`config.mk`:
```
export PLATFORM = ihp-sg13g2
export DESIGN_NAME = fifo_sync_param
export DESIGN_NICKNAME = d
export VERILOG_FILES = /design/src/rtl/fifo_sync_param.sv
export SDC_FILE = /design/constraint.sdc
export NUM_CORES = 1
export LEC_CHECK = 0
export ABC_CLOCK_PERIOD_IN_PS = 1500
export BUFFER_PORTS_ARGS = -buffer_cell sg13g2_buf_2
export CAP_MARGIN = 30
export CELL_PAD_IN_SITES_DETAIL_PLACEMENT = 1
export CELL_PAD_IN_SITES_GLOBAL_PLACEMENT = 2
export CORE_MARGIN = 20
export CORE_UTILIZATION = 45
export DETAILED_ROUTE_END_ITERATION = 7
export HOLD_SLACK_MARGIN = 0.1
export PLACE_DENSITY_LB_ADDON = 0.12
export REMOVE_ABC_BUFFERS = 1
export SYNTH_ARGS = -nofsm -noshare
export SYNTH_HDL_FRONTEND = slang
export SYNTH_SLANG_ARGS = --single-unit
```
`constraint.sdc`:
```
create_clock -name clk -period 1.5 [get_ports clk]
set_input_delay 0.15 -clock clk [delete_from_list [all_inputs] [get_ports clk]]
set_output_delay 0.15 -clock clk [all_outputs]
set_load 0.01 [all_outputs]
```
`src/rtl/fifo_sync_param.sv`:
```
// Parametrised synchronous FIFO with programmable almost-full/empty levels and occupancy count.
// Latency: 1-cycle registered read; FIFO_FWFT_EN shows the head word combinationally (no read latency).
// Backpressure: writes when full / reads when empty are dropped and flagged by overflow / underflow.
module fifo_sync_param #(
    parameter int FIFO_WIDTH = 16,
    parameter int FIFO_DEPTH = 8,
    parameter int AF_LEVEL   = FIFO_DEPTH - 1,
    parameter int AE_LEVEL   = 1
) (
    input  logic                              clk,
    input  logic                              rst_n,
    input  logic [FIFO_WIDTH-1:0]             data_in,
    input  logic                              wr_en,
    input  logic                              rd_en,
    output logic [FIFO_WIDTH-1:0]             data_out,
    output logic                              wr_ack,
    output logic                              overflow,
    output logic                              underflow,
    output logic                              full,
    output logic                              empty,
    output logic                              almostfull,
    output logic                              almostempty,
    output logic [$clog2(FIFO_DEPTH+1)-1:0]   count
);
    localparam int PTR_W = (FIFO_DEPTH > 1) ? $clog2(FIFO_DEPTH) : 1;
    localparam int CNT_W = $clog2(FIFO_DEPTH + 1);

    logic [FIFO_WIDTH-1:0] mem [FIFO_DEPTH];
    logic [PTR_W-1:0]      wr_ptr;
    logic [PTR_W-1:0]      rd_ptr;
    logic                  wr_acc;
    logic                  rd_acc;

    assign wr_acc = wr_en && !full;
    assign rd_acc = rd_en && !empty;

    assign full        = (count == CNT_W'(FIFO_DEPTH));
    assign empty       = (count == '0);
    assign almostfull  = !full  && (count >= CNT_W'(AF_LEVEL));
    assign almostempty = !empty && (count <= CNT_W'(AE_LEVEL));

    // Storage has no reset; stale words are unreachable once the pointers clear.
    always_ff @(posedge clk) begin
        if (wr_acc) begin
            mem[wr_ptr] <= data_in;
        end
    end

    // Explicit wrap compare so non-power-of-two depths work.
    always_ff @(posedge clk or negedge rst_n) begin
        if (!rst_n) begin
            wr_ptr <= '0;
            rd_ptr <= '0;
        end else begin
            if (wr_acc) begin
                wr_ptr <= (wr_ptr == PTR_W'(FIFO_DEPTH - 1)) ? '0 : wr_ptr + 1'b1;
            end
            if (rd_acc) begin
                rd_ptr <= (rd_ptr == PTR_W'(FIFO_DEPTH - 1)) ? '0 : rd_ptr + 1'b1;
            end
        end
    end

    always_ff @(posedge clk or negedge rst_n) begin
        if (!rst_n) begin
            count <= '0;
        end else if (wr_acc && !rd_acc) begin
            count <= count + 1'b1;
        end else if (rd_acc && !wr_acc) begin
            count <= count - 1'b1;
        end
    end

    always_ff @(posedge clk or negedge rst_n) begin
        if (!rst_n) begin
            wr_ack    <= 1'b0;
            overflow  <= 1'b0;
            underflow <= 1'b0;
        end else begin
            wr_ack    <= wr_acc;
            overflow  <= wr_en && full;
            underflow <= rd_en && empty;
        end
    end

`ifdef FIFO_FWFT_EN
    assign data_out = empty ? '0 : mem[rd_ptr];
`else
    always_ff @(posedge clk or negedge rst_n) begin
        if (!rst_n) begin
            data_out <= '0;
        end else if (rd_acc) begin
            data_out <= mem[rd_ptr];
        end
    end
`endif

endmodule

```
==> impl_metrics.env, run 1 <==
export IMPL_core_area_mm2=0.0296
export IMPL_drt_total_wl_um=24800
export IMPL_cts_root_buf="buf_8"
export IMPL_rows=45
export IMPL_clk_latency_ns=0.38
export IMPL_ir_drop_mv=14.5
export IMPL_cpMostUsedCell="buf_4"
export IMPL_start_kind="register"
export IMPL_drive_gt1_frac=0.147
export IMPL_routedLengthmetal2_um=13300
export IMPL_wl_metal3_um=11100
export IMPL_syn_area_per_cell_um2=23.1
export IMPL_synth_seq_area_share=0.564
export IMPL_io_pins=47
export IMPL_syn2layout_area_growth_pct=21.5
export IMPL_synth_xor_area_frac=0.00852
export IMPL_syn_area_mm2=0.0136
export IMPL_leakage_nw=868
export IMPL_firstDrtPassIters=4
export IMPL_wl_per_cell_um=29.2
export IMPL_netlist_top_cells_area="dfrbpq_1 56%, mux2_1 17%, o21ai_1 5.7%"
export IMPL_hold_path_class="reg -> reg"
export IMPL_synth_comb_area_leader="multiplexers"
export IMPL_grt_pass1_wl_um=38300
export IMPL_numCtsBuffers=49
export IMPL_finalWeightedCongestion=0.478
export IMPL_synth_mux_area_frac=0.215
export IMPL_max_freq_ghz=0.723
export IMPL_final_area_mm2=0.0166
export IMPL_overflow=0
export IMPL_place_area_mm2=0.0146
export IMPL_critical_path_top_delay_family="buffers and inverters"
export IMPL_die_y_um=214
export IMPL_num_fill_cells=1762
export IMPL_antenna_found_initial=0
export IMPL_drtIter0Drc=191
export IMPL_outcome="finished, violations left"
export IMPL_cpPeakStageDelay_ns=0.21
export IMPL_yosysWarnings=1
export IMPL_maxCapViolations=0
export IMPL_grt_pass1_vias=5526
export IMPL_arrival_ns=1.64
export IMPL_power_w=0.0187
export IMPL_cts_htree_levels=5
export IMPL_worstPathCellList="or2_1, o21ai_1, buf_4, nor4_2, buf_4, buf_1, mux2_1"
export IMPL_cp_slowest_cell="dfrbpq_1"
export IMPL_clk_path_buf_depth=3
export IMPL_detail_route_vias_per_cell=5.79
export IMPL_ys_seq_elements=157
export IMPL_relSlewSlack=0.856
export IMPL_highest_layer="Metal4"
export IMPL_io_buffers=46
export IMPL_synth_compound_area_frac=0.0648
export IMPL_ant_nets=0
export IMPL_synth_top_area_cell="dfrbpq_1"
export IMPL_setup_viol=0
export IMPL_finalMaxSlewViolations=0
export IMPL_grt_usage=0.0741
export IMPL_tightest_slew_ns=0.360
export IMPL_p_per_area_mw_per_mm2=1130
export IMPL_numClockSinks=157
export IMPL_critPathKind="reg -> reg"
export IMPL_synth_simple_area_share=0.0759
export IMPL_wl_metal4_um=330
export IMPL_clkSlewWorstSetupHoldPaths_ns=0.03
export IMPL_violations="fanout limit"
export IMPL_hold_ws_ns=0.282
export IMPL_end_kind="register"
export IMPL_tritoncts="done"
export IMPL_required_ns=1.75
export IMPL_synth_cells=591
export IMPL_initial_core_util=0.461
export IMPL_fanout_violations=1
export IMPL_dieWidth_um=214
export IMPL_worst_clock_skew_ns=0.00848
export IMPL_nNetsFinal=868
export IMPL_drc=0
export IMPL_nWellTaps=0
export IMPL_dp_hpwl_um=17700
export IMPL_crit_fanout=6
export IMPL_grt_max_degree=17
export IMPL_hold_viol=0
export IMPL_synth_top_cell_area_share=0.564
export IMPL_cp_num_buf_inv=3
export IMPL_finalCritPeriodShare=0.922
export IMPL_layout_min_cycle_time_ns=1.38
export IMPL_diodes=0
export IMPL_synth_cell_types=27
export IMPL_num_vias=4915
export IMPL_fp_dieArea_mm2=0.0458
-- cells by family (layout without fill, tap and decap cells) --
group	after synthesis	count (layout)
muxes	144	144
and+or+nand+nor	112	112
AOI/OAI and AO/OA	96	96
xor gates and xnor gates	8	8
buffers and inverters	73	204
other	1	128
DFF	157	157
-- cells in the final DEF, fill, tap and decap left out, drive strengths merged --
master and instances:
and2 1, or2 2, a21o 2, nand2b 67
nor4 6, nor2b 3, dlygate4sd3 19, xnor2 8
a21oi 8, inv 11, dfrbpq 157, tiehi 128
nand4 4, nor3 1, nand2 20, mux2 128
o21ai 85, nand3 4, nor2 4, buf 174
mux4 16, a221oi 1
-- stage by stage --
step                setup TNS [ns]  utilization  setup slack (ns)  instances
floorplan                   -48.31            -            -0.547        653
global placement                 0        0.496            0.0162        772
detailed placement        -0.00626        0.496          -0.00495        772
CTS                              0        0.558            0.0315        843
global route                -0.461        0.560           -0.0222        849
finish                           0        0.560             0.117        849
-- flip-flops by register name, summed over array words and instances (netlist names) --
register and flops:
underflow 1, data_out 16, overflow 1, count 4, mem 128, wr_ack 1, wr_ptr 3, rd_ptr 3
-- Yosys cell counts --
master and n:
nand2_1 20, dfrbpq_1 157, a21o_1 2, mux4_1 16
nor2_1 4, and2_1 1, buf_8 13, nand4_1 4
nor4_2 4, nand3_1 4, xnor2_1 8, nor4_1 2
a221oi_1 1, buf_1 34, inv_1 7, buf_4 8
nand2b_1 67, nor3_1 1, o21ai_1 85, tiehi 1
buf_2 6, mux2_1 128, buf_16 4, a21oi_1 8
or2_1 2, nor2b_1 3, inv_8 1
-- final timing paths --
path | start | endpoint | slack [ns] | depth (start not counted)
min | data_out[9] | data_out[9] | 0.28 | 2
max in group asynchronous | rst_n | data_out[1] | 0.68 | 4
min in group asynchronous | rst_n | data_out[3] | 0.40 | 2
min reg2reg | data_out[9] | data_out[9] | 0.28 | 2
max reg2reg | count[2] | mem[4][14] | 0.12 | 7
max | count[2] | mem[4][14] | 0.12 | 7
-- where the power goes --
part	switching (W)	internal (W)
registers	0.000761	0.00851
clock network	0.00141	0.00317
logic	0.00209	0.00276
total	0.00427	0.0144
-- what timing repair did --
item | 4_1_cts | 5_1_grt
setup endpoints to repair | 6 | 78
setup buffers | 0 | 6
pin swaps | 0 | 2
hold buffers | 19 | 0
endpoints found under the hold margin | 136 | 0
gates resized for setup | 1 | 9
-- worst min-delay path, stage by stage, from the launching register on --
cell      delay (ns)
dfrbpq_1        0.17
nand2_1         0.04
o21ai_1         0.04
-- per-layer routing --
| metal | track usage | vias to the layer above |
|---|---|---|
| Metal1 | - | 2579 |
| Metal4 | 0.00175 | 0 |
| Metal5 | 0 | - |
| Metal3 | 0.120 | 40 |
| Metal2 | 0.182 | 2296 |
-- area by class of cell --
cell class,count,area (µm²),area share
multi-input cells,360,4970,0.300
repair buffers,144,1390,0.0842
tie cells,128,929,0.0561
inverters,8,56.2,0.00340
clock inverters,3,16.3,0.000986
clock buffers,49,1500,0.0908
flip-flops and latches,157,7690,0.465
Power figures use the tool's default switching activity.
==> run 2: changes to the inputs <==
- SETUP_SLACK_MARGIN: not set -> 0.5
==> run 2 against run 1 <==
The run still ends with fanout limit unresolved. Non-clock buffer count rose by 32. Flip-flop and latch count did not move. Routed wire length rose by 6.2%. Largest power group unchanged.
==> impl_metrics.env, run 2 (synthesized netlist as in run 1, its figures left out) <==
export IMPL_final_common_cell="dfrbpq_1"
export IMPL_tightest_slew_ns=0.331
export IMPL_arrival_ns=1.55
export IMPL_final_cell_mix="153 x dfrbpq_1, 128 x mux2_1, 128 x tiehi"
export IMPL_io_buffers=46
export IMPL_p_int_w=0.0150
export IMPL_worstRegToRegCells=8
export IMPL_grt_usage=0.0772
export IMPL_largest_reg_flops=128
export IMPL_layout_min_cycle_time_ns=1.30
export IMPL_worst_clock_skew_ns=0.00909
export IMPL_numClockSinks=157
export IMPL_p_per_area_mw_per_mm2=1100
export IMPL_firstDrtPassIters=4
export IMPL_finalMaxSlewViolations=0
export IMPL_setup_viol=0
export IMPL_tritoncts="done"
export IMPL_core_area_mm2=0.0296
export IMPL_utilization=0.597
export IMPL_detail_route_vias_per_cell=5.76
export IMPL_wl_per_cell_um=29.9
export IMPL_required_ns=1.75
export IMPL_dp_hpwl_um=17700
export IMPL_setup_worst_path_end="mem[0][9]"
export IMPL_top_register="mem"
export IMPL_seqPwrFrac=0.479
export IMPL_clk_path_buf_depth=3
export IMPL_r2r_start="count[1]"
export IMPL_cts_root_buf="buf_8"
export IMPL_crit_fanout=7
export IMPL_start_kind="register"
export IMPL_drc=0
export IMPL_relSlewSlack=0.868
export IMPL_hold_ws_ns=0.129
export IMPL_die_y_um=214
export IMPL_ant_nets=0
export IMPL_antenna_found_initial=0
export IMPL_grt_pass1_wl_um=39900
export IMPL_setup_slack_ns=0.197
export IMPL_grt_max_degree=17
export IMPL_dieWidth_um=214
export IMPL_diodes=0
export IMPL_hold_viol=0
export IMPL_final_area_mm2=0.0177
export IMPL_fp_dieArea_mm2=0.0458
export IMPL_violations="fanout limit"
export IMPL_maxCapViolations=0
export IMPL_clkSlewWorstSetupHoldPaths_ns=0.02
export IMPL_initial_core_util=0.461
export IMPL_nNetsFinal=900
export IMPL_critPathKind="reg -> reg"
export IMPL_finalWeightedCongestion=0.478
export IMPL_outcome="finished, violations left"
export IMPL_numCtsBuffers=49
export IMPL_place_ws_ns=-0.00495
export IMPL_leakage_nw=820
export IMPL_power_w=0.0194
export IMPL_num_vias=5073
export IMPL_end_kind="register"
export IMPL_drive_gt1_frac=0.211
export IMPL_grt_pass1_vias=5690
export IMPL_drt_total_wl_um=26300
export IMPL_syn2layout_area_growth_pct=29.6
export IMPL_cts_htree_levels=5
export IMPL_p_sw_w=0.00445
export IMPL_hold_path_class="in -> reg"
export IMPL_place_area_mm2=0.0146
export IMPL_nWellTaps=0
export IMPL_clk_latency_ns=0.38
export IMPL_reg2reg_to="mem[0][9]"
export IMPL_ir_drop_mv=13.6
export IMPL_p_comb_frac=0.285
export IMPL_rrSetupSlack_ns=0.20
export IMPL_rsz0062_at_grt="yes"
export IMPL_overflow=0
export IMPL_fanout_violations=1
export IMPL_drtIter0Drc=197
export IMPL_max_freq_ghz=0.768
export IMPL_finalCritPeriodShare=0.868
export IMPL_rows=45
export IMPL_swShare=0.229
export IMPL_cp_startpoint="count[1]"
export IMPL_p_clk_frac=0.236
export IMPL_reg_largest_list="mem (128), data_out (16), count (4)"
export IMPL_io_pins=47
==> run 2: changes by cell type in the layout (fill, tap and decap cells not counted), moves of 2 or more <==
cell / change
nand2_2: +2
nand2_1: -2
a21oi_1: -2
nor2_2: +2
dfrbpq_1: -4
a21oi_2: +2
nor2_1: -2
buf_1: -17
buf_2: +11
dfrbpq_2: +4
buf_16: +10
buf_4: +4
buf_8: +24
==> run 2: area by class of cell <==
type / count / area (µm²)
inverters: 8 / 58.1
fillers: 1706 / 11900
clock buffers: 49 / 1500
flip-flops and latches: 157 / 7700
clock inverters: 3 / 16.3
repair buffers: 176 / 2450
multi-input cells: 360 / 5000
tie cells: 128 / 929
==> run 2: how the worst min path moves through the flow <==
| stage | to | cells after the start | start |
|---|---|---|---|
| 5_1_grt | count[1] | 4 | wr_en |
| 3_5_place_dp | data_out[9] | 2 | data_out[9] |
| 2_1_floorplan | underflow | 1 | rd_en |
| 3_3_place_gp | data_out[7] | 2 | data_out[7] |
| 6_report | count[1] | 4 | wr_en |
| 4_1_cts | mem[0][12] | 2 | data_in[12] |
==> run 2: what timing repair did <==
| item | 4_1_cts | 5_1_grt |
|---|---|---|
| pin swaps | 7 | 7 |
| cloned | 0 | 0 |
| hold buffers | 18 | 1 |
| setup endpoints to repair | 159 | 158 |
| gates resized for setup | 96 | 23 |
| setup buffers | 29 | 9 |
| endpoints found under the hold margin | 136 | 8 |
==> run 2: stage by stage <==
| step | TNS, ns | instances |
|---|---|---|
| 6_report | 0 | 881 |
| 5_1_grt | 0 | 881 |
| 4_1_cts | 0 | 871 |
| 3_5_place_dp | -0.00626 | 772 |
| 3_3_place_gp | 0 | 772 |
| 2_1_floorplan | -48.31 | 653 |
==> run 2: worst max-delay path: stages, from the launching register on <==
cell and delay [ns]:
dfrbpq_2 0.19, or2_1 0.09, o21ai_1 0.10, buf_4 0.13
buf_1 0.10, nor4_2 0.16, buf_2 0.15, buf_8 0.11
mux2_1 0.16
==> run 2: metal layers <==
metal / track usage / share of wire / vias up / wire length [µm]
Metal3: 0.121 / 0.42 / 49 / 11200
Metal4: 0.00263 / 0.015 / 0 / 392
Metal1: - / - / 2648 / -
Metal5: 0 / 0 / - / 0
Metal2: 0.194 / 0.56 / 2376 / 14800
==> run 2: power groups by stage <==
stage          clock (W)  combinational [W]  sequential (W)
3_3_place_gp           0            0.00469         0.00926
3_5_place_dp           0            0.00481         0.00933
5_1_grt          0.00481            0.00605         0.00947
6_report         0.00458            0.00554         0.00931
4_1_cts          0.00463            0.00537         0.00930
2_1_floorplan          0            0.00323         0.00944
==> run 3: changes to the inputs <==
- CORE_ASPECT_RATIO: not set -> 0.5
- CTS_CLUSTER_DIAMETER: not set -> 150
==> run 3 against run 2 <==
First-iteration DRC count fell by 20%. Power up 5.0%. Clock skew is 0.00060 ns lower. The flow still finishes with violations (fanout limit). Count of clock-buffer cells in the layout did not move. Worst hold slack better by 0.024 ns. Highest routed layer unchanged. Flip-flop and latch count is the same. Sequential share of layout area shrank 1.8 points. Fmax rose by 0.24%. Register-to-register slack about the same. Largest cell class unchanged. Via count rose by 3.3%.
==> impl_metrics.env, run 3 (synthesized netlist as in run 1, its figures left out) <==
export IMPL_detail_route_vias_per_cell=5.79
export IMPL_finalWeightedCongestion=0.463
export IMPL_drtIter0Drc=157
export IMPL_antenna_found_initial=0
export IMPL_r2r_start="count[0]"
export IMPL_required_ns=1.35
export IMPL_violations="fanout limit"
export IMPL_hold_path_class="in -> reg"
export IMPL_p_sw_w=0.00484
export IMPL_clkSlewWorstSetupHoldPaths_ns=0.03
export IMPL_worstPathCellList="buf_1, buf_1, nor4_2, buf_2, buf_8"
export IMPL_ir_drop_mv=28.2
export IMPL_worst_clock_skew_ns=0.00850
export IMPL_finalCritPeriodShare=0.866
export IMPL_cp_slowest_cell="dfrbpq_2"
export IMPL_reg2reg_to="mem[4][12]"
export IMPL_hold_path_depth=5
export IMPL_die_y_um=163
export IMPL_max_freq_ghz=0.769
export IMPL_numClockSinks=157
export IMPL_tritoncts="done"
export IMPL_top_register="mem"
export IMPL_num_fill_cells=1608
export IMPL_io_buffers=46
export IMPL_rsz0062_at_grt="yes"
export IMPL_relSlewSlack=0.848
export IMPL_arrival_ns=1.15
export IMPL_critPathKind="reg -> out"
export IMPL_p_clk_frac=0.227
export IMPL_leakage_nw=739
export IMPL_largest_reg_flops=128
export IMPL_core_area_mm2=0.0288
export IMPL_grt_pass1_wl_um=39900
export IMPL_drt_total_wl_um=28900
export IMPL_worstRegToRegCells=8
export IMPL_fanout_violations=1
export IMPL_outcome="finished, violations left"
export IMPL_drc=0
export IMPL_final_common_cell="dfrbpq_1"
export IMPL_ant_nets=0
export IMPL_start_kind="register"
export IMPL_setup_viol=0
export IMPL_initial_core_util=0.473
export IMPL_cpMostUsedCell="buf_1"
export IMPL_utilization=0.639
export IMPL_diodes=0
export IMPL_clk_latency_ns=0.37
export IMPL_io_pins=47
export IMPL_syn2layout_area_growth_pct=35.2
export IMPL_finalMaxSlewViolations=0
export IMPL_swShare=0.237
export IMPL_crit_fanout=2
export IMPL_seqPwrFrac=0.459
export IMPL_dp_hpwl_um=17400
export IMPL_final_cell_mix="153 x dfrbpq_1, 128 x mux2_1, 128 x tiehi"
export IMPL_hold_ws_ns=0.153
export IMPL_cts_root_buf="buf_8"
export IMPL_nWellTaps=0
export IMPL_rows=31
export IMPL_num_vias=5238
export IMPL_rrSetupSlack_ns=0.21
export IMPL_hold_start="wr_en"
export IMPL_p_per_area_mw_per_mm2=1110
export IMPL_cts_htree_levels=5
export IMPL_clk_path_buf_depth=3
export IMPL_overflow=0
export IMPL_maxCapViolations=0
export IMPL_fp_dieArea_mm2=0.0466
export IMPL_grt_pass1_vias=5491
export IMPL_layout_min_cycle_time_ns=1.30
export IMPL_cpPeakStageDelay_ns=0.18
export IMPL_grt_max_degree=17
export IMPL_p_int_w=0.0156
export IMPL_wl_per_cell_um=31.9
export IMPL_tightest_slew_ns=0.380
export IMPL_dieWidth_um=286
export IMPL_nNetsFinal=923
export IMPL_drive_gt1_frac=0.241
export IMPL_grt_usage=0.0754
export IMPL_p_comb_frac=0.314
export IMPL_firstDrtPassIters=4
export IMPL_hold_end="count[3]"
export IMPL_reg_largest_list="mem (128), data_out (16), count (4)"
export IMPL_numCtsBuffers=49
export IMPL_end_kind="primary output"
export IMPL_hold_viol=0
run 3: cell types whose count changed in the layout (fill, tap and decap cells not counted), moves of 2 or more:
cell	previous run	this run
buf_2	75	68
a21oi_2	2	0
nand2_2	2	16
buf_1	37	42
buf_4	10	13
nand2_1	18	4
a21oi_1	6	8
buf_16	26	34
buf_8	58	71
run 3: worst max path at each step:
| stage | from | endpoint | slack, ns | depth (start not counted) |
|---|---|---|---|---|
| after floorplan | rd_ptr[0] | data_out[4] | -0.55 | 4 |
| after global placement | count[2] | mem[2][11] | 0.06 | 6 |
| after detailed placement | count[2] | mem[2][11] | -0.04 | 6 |
| after CTS | count[0] | empty | 0.26 | 4 |
| after global routing | count[1] | empty | 0.1 | 5 |
| final | count[1] | empty | 0.20 | 5 |
run 3: final cells by class:
class                   count  area [µm²]  share of cell area
tie cells                 128         929              0.0504
flip-flops and latches    157        7700               0.418
clock inverters             3        16.3            0.000887
repair buffers            199        3150               0.171
inverters                   8        59.9             0.00325
multi-input cells         360        5060               0.275
clock buffers              49        1500              0.0817
run 3: routing by layer:
metal / up-vias / wire length [µm] / GRT usage
Metal5: - / 0 / 0
Metal4: 0 / 317 / 0
Metal3: 59 / 12500 / 0.127
Metal2: 2480 / 16100 / 0.180
Metal1: 2699 / - / -
run 3: stage by stage:
stage | setup TNS, ns | cells | worst slack, ns | power (W) | instance area (µm²)
2_1_floorplan | -48.31 | 653 | -0.547 | 0.0127 | 13600
3_3_place_gp | 0 | 770 | 0.0636 | 0.0140 | 14700
3_5_place_dp | -0.237 | 770 | -0.0419 | 0.0142 | 14700
4_1_cts | 0 | 875 | 0.258 | 0.0194 | 17400
5_1_grt | 0 | 904 | 0.0962 | 0.0213 | 18400
6_report | 0 | 904 | 0.200 | 0.0204 | 18400
run 3: worst max-delay path: cells and delay by family (launching register included):
family	cells	cell delay, ns
flops	1	0.18
buf+inv	4	0.41
simple gates	1	0.18
run 3: power groups by stage:
| stage | sequential (W) | combinational [W] | clock, W |
|---|---|---|---|
| global placement | 0.00930 | 0.00473 | 0 |
| detailed placement | 0.00934 | 0.00484 | 0 |
| floorplan | 0.00944 | 0.00323 | 0 |
| CTS | 0.00931 | 0.00541 | 0.00465 |
| global route | 0.00952 | 0.00689 | 0.00486 |
| finish | 0.00936 | 0.00640 | 0.00464 |
run 3: timing repair:
| action | 4_1_cts | 5_1_grt |
|---|---|---|
| pin swaps | 8 | 17 |
| endpoints found under the setup margin | 160 | 159 |
| hold endpoints to repair | 134 | 0 |
| hold buffers | 20 | 0 |
| setup buffers | 33 | 29 |
| resized for setup | 95 | 92 |
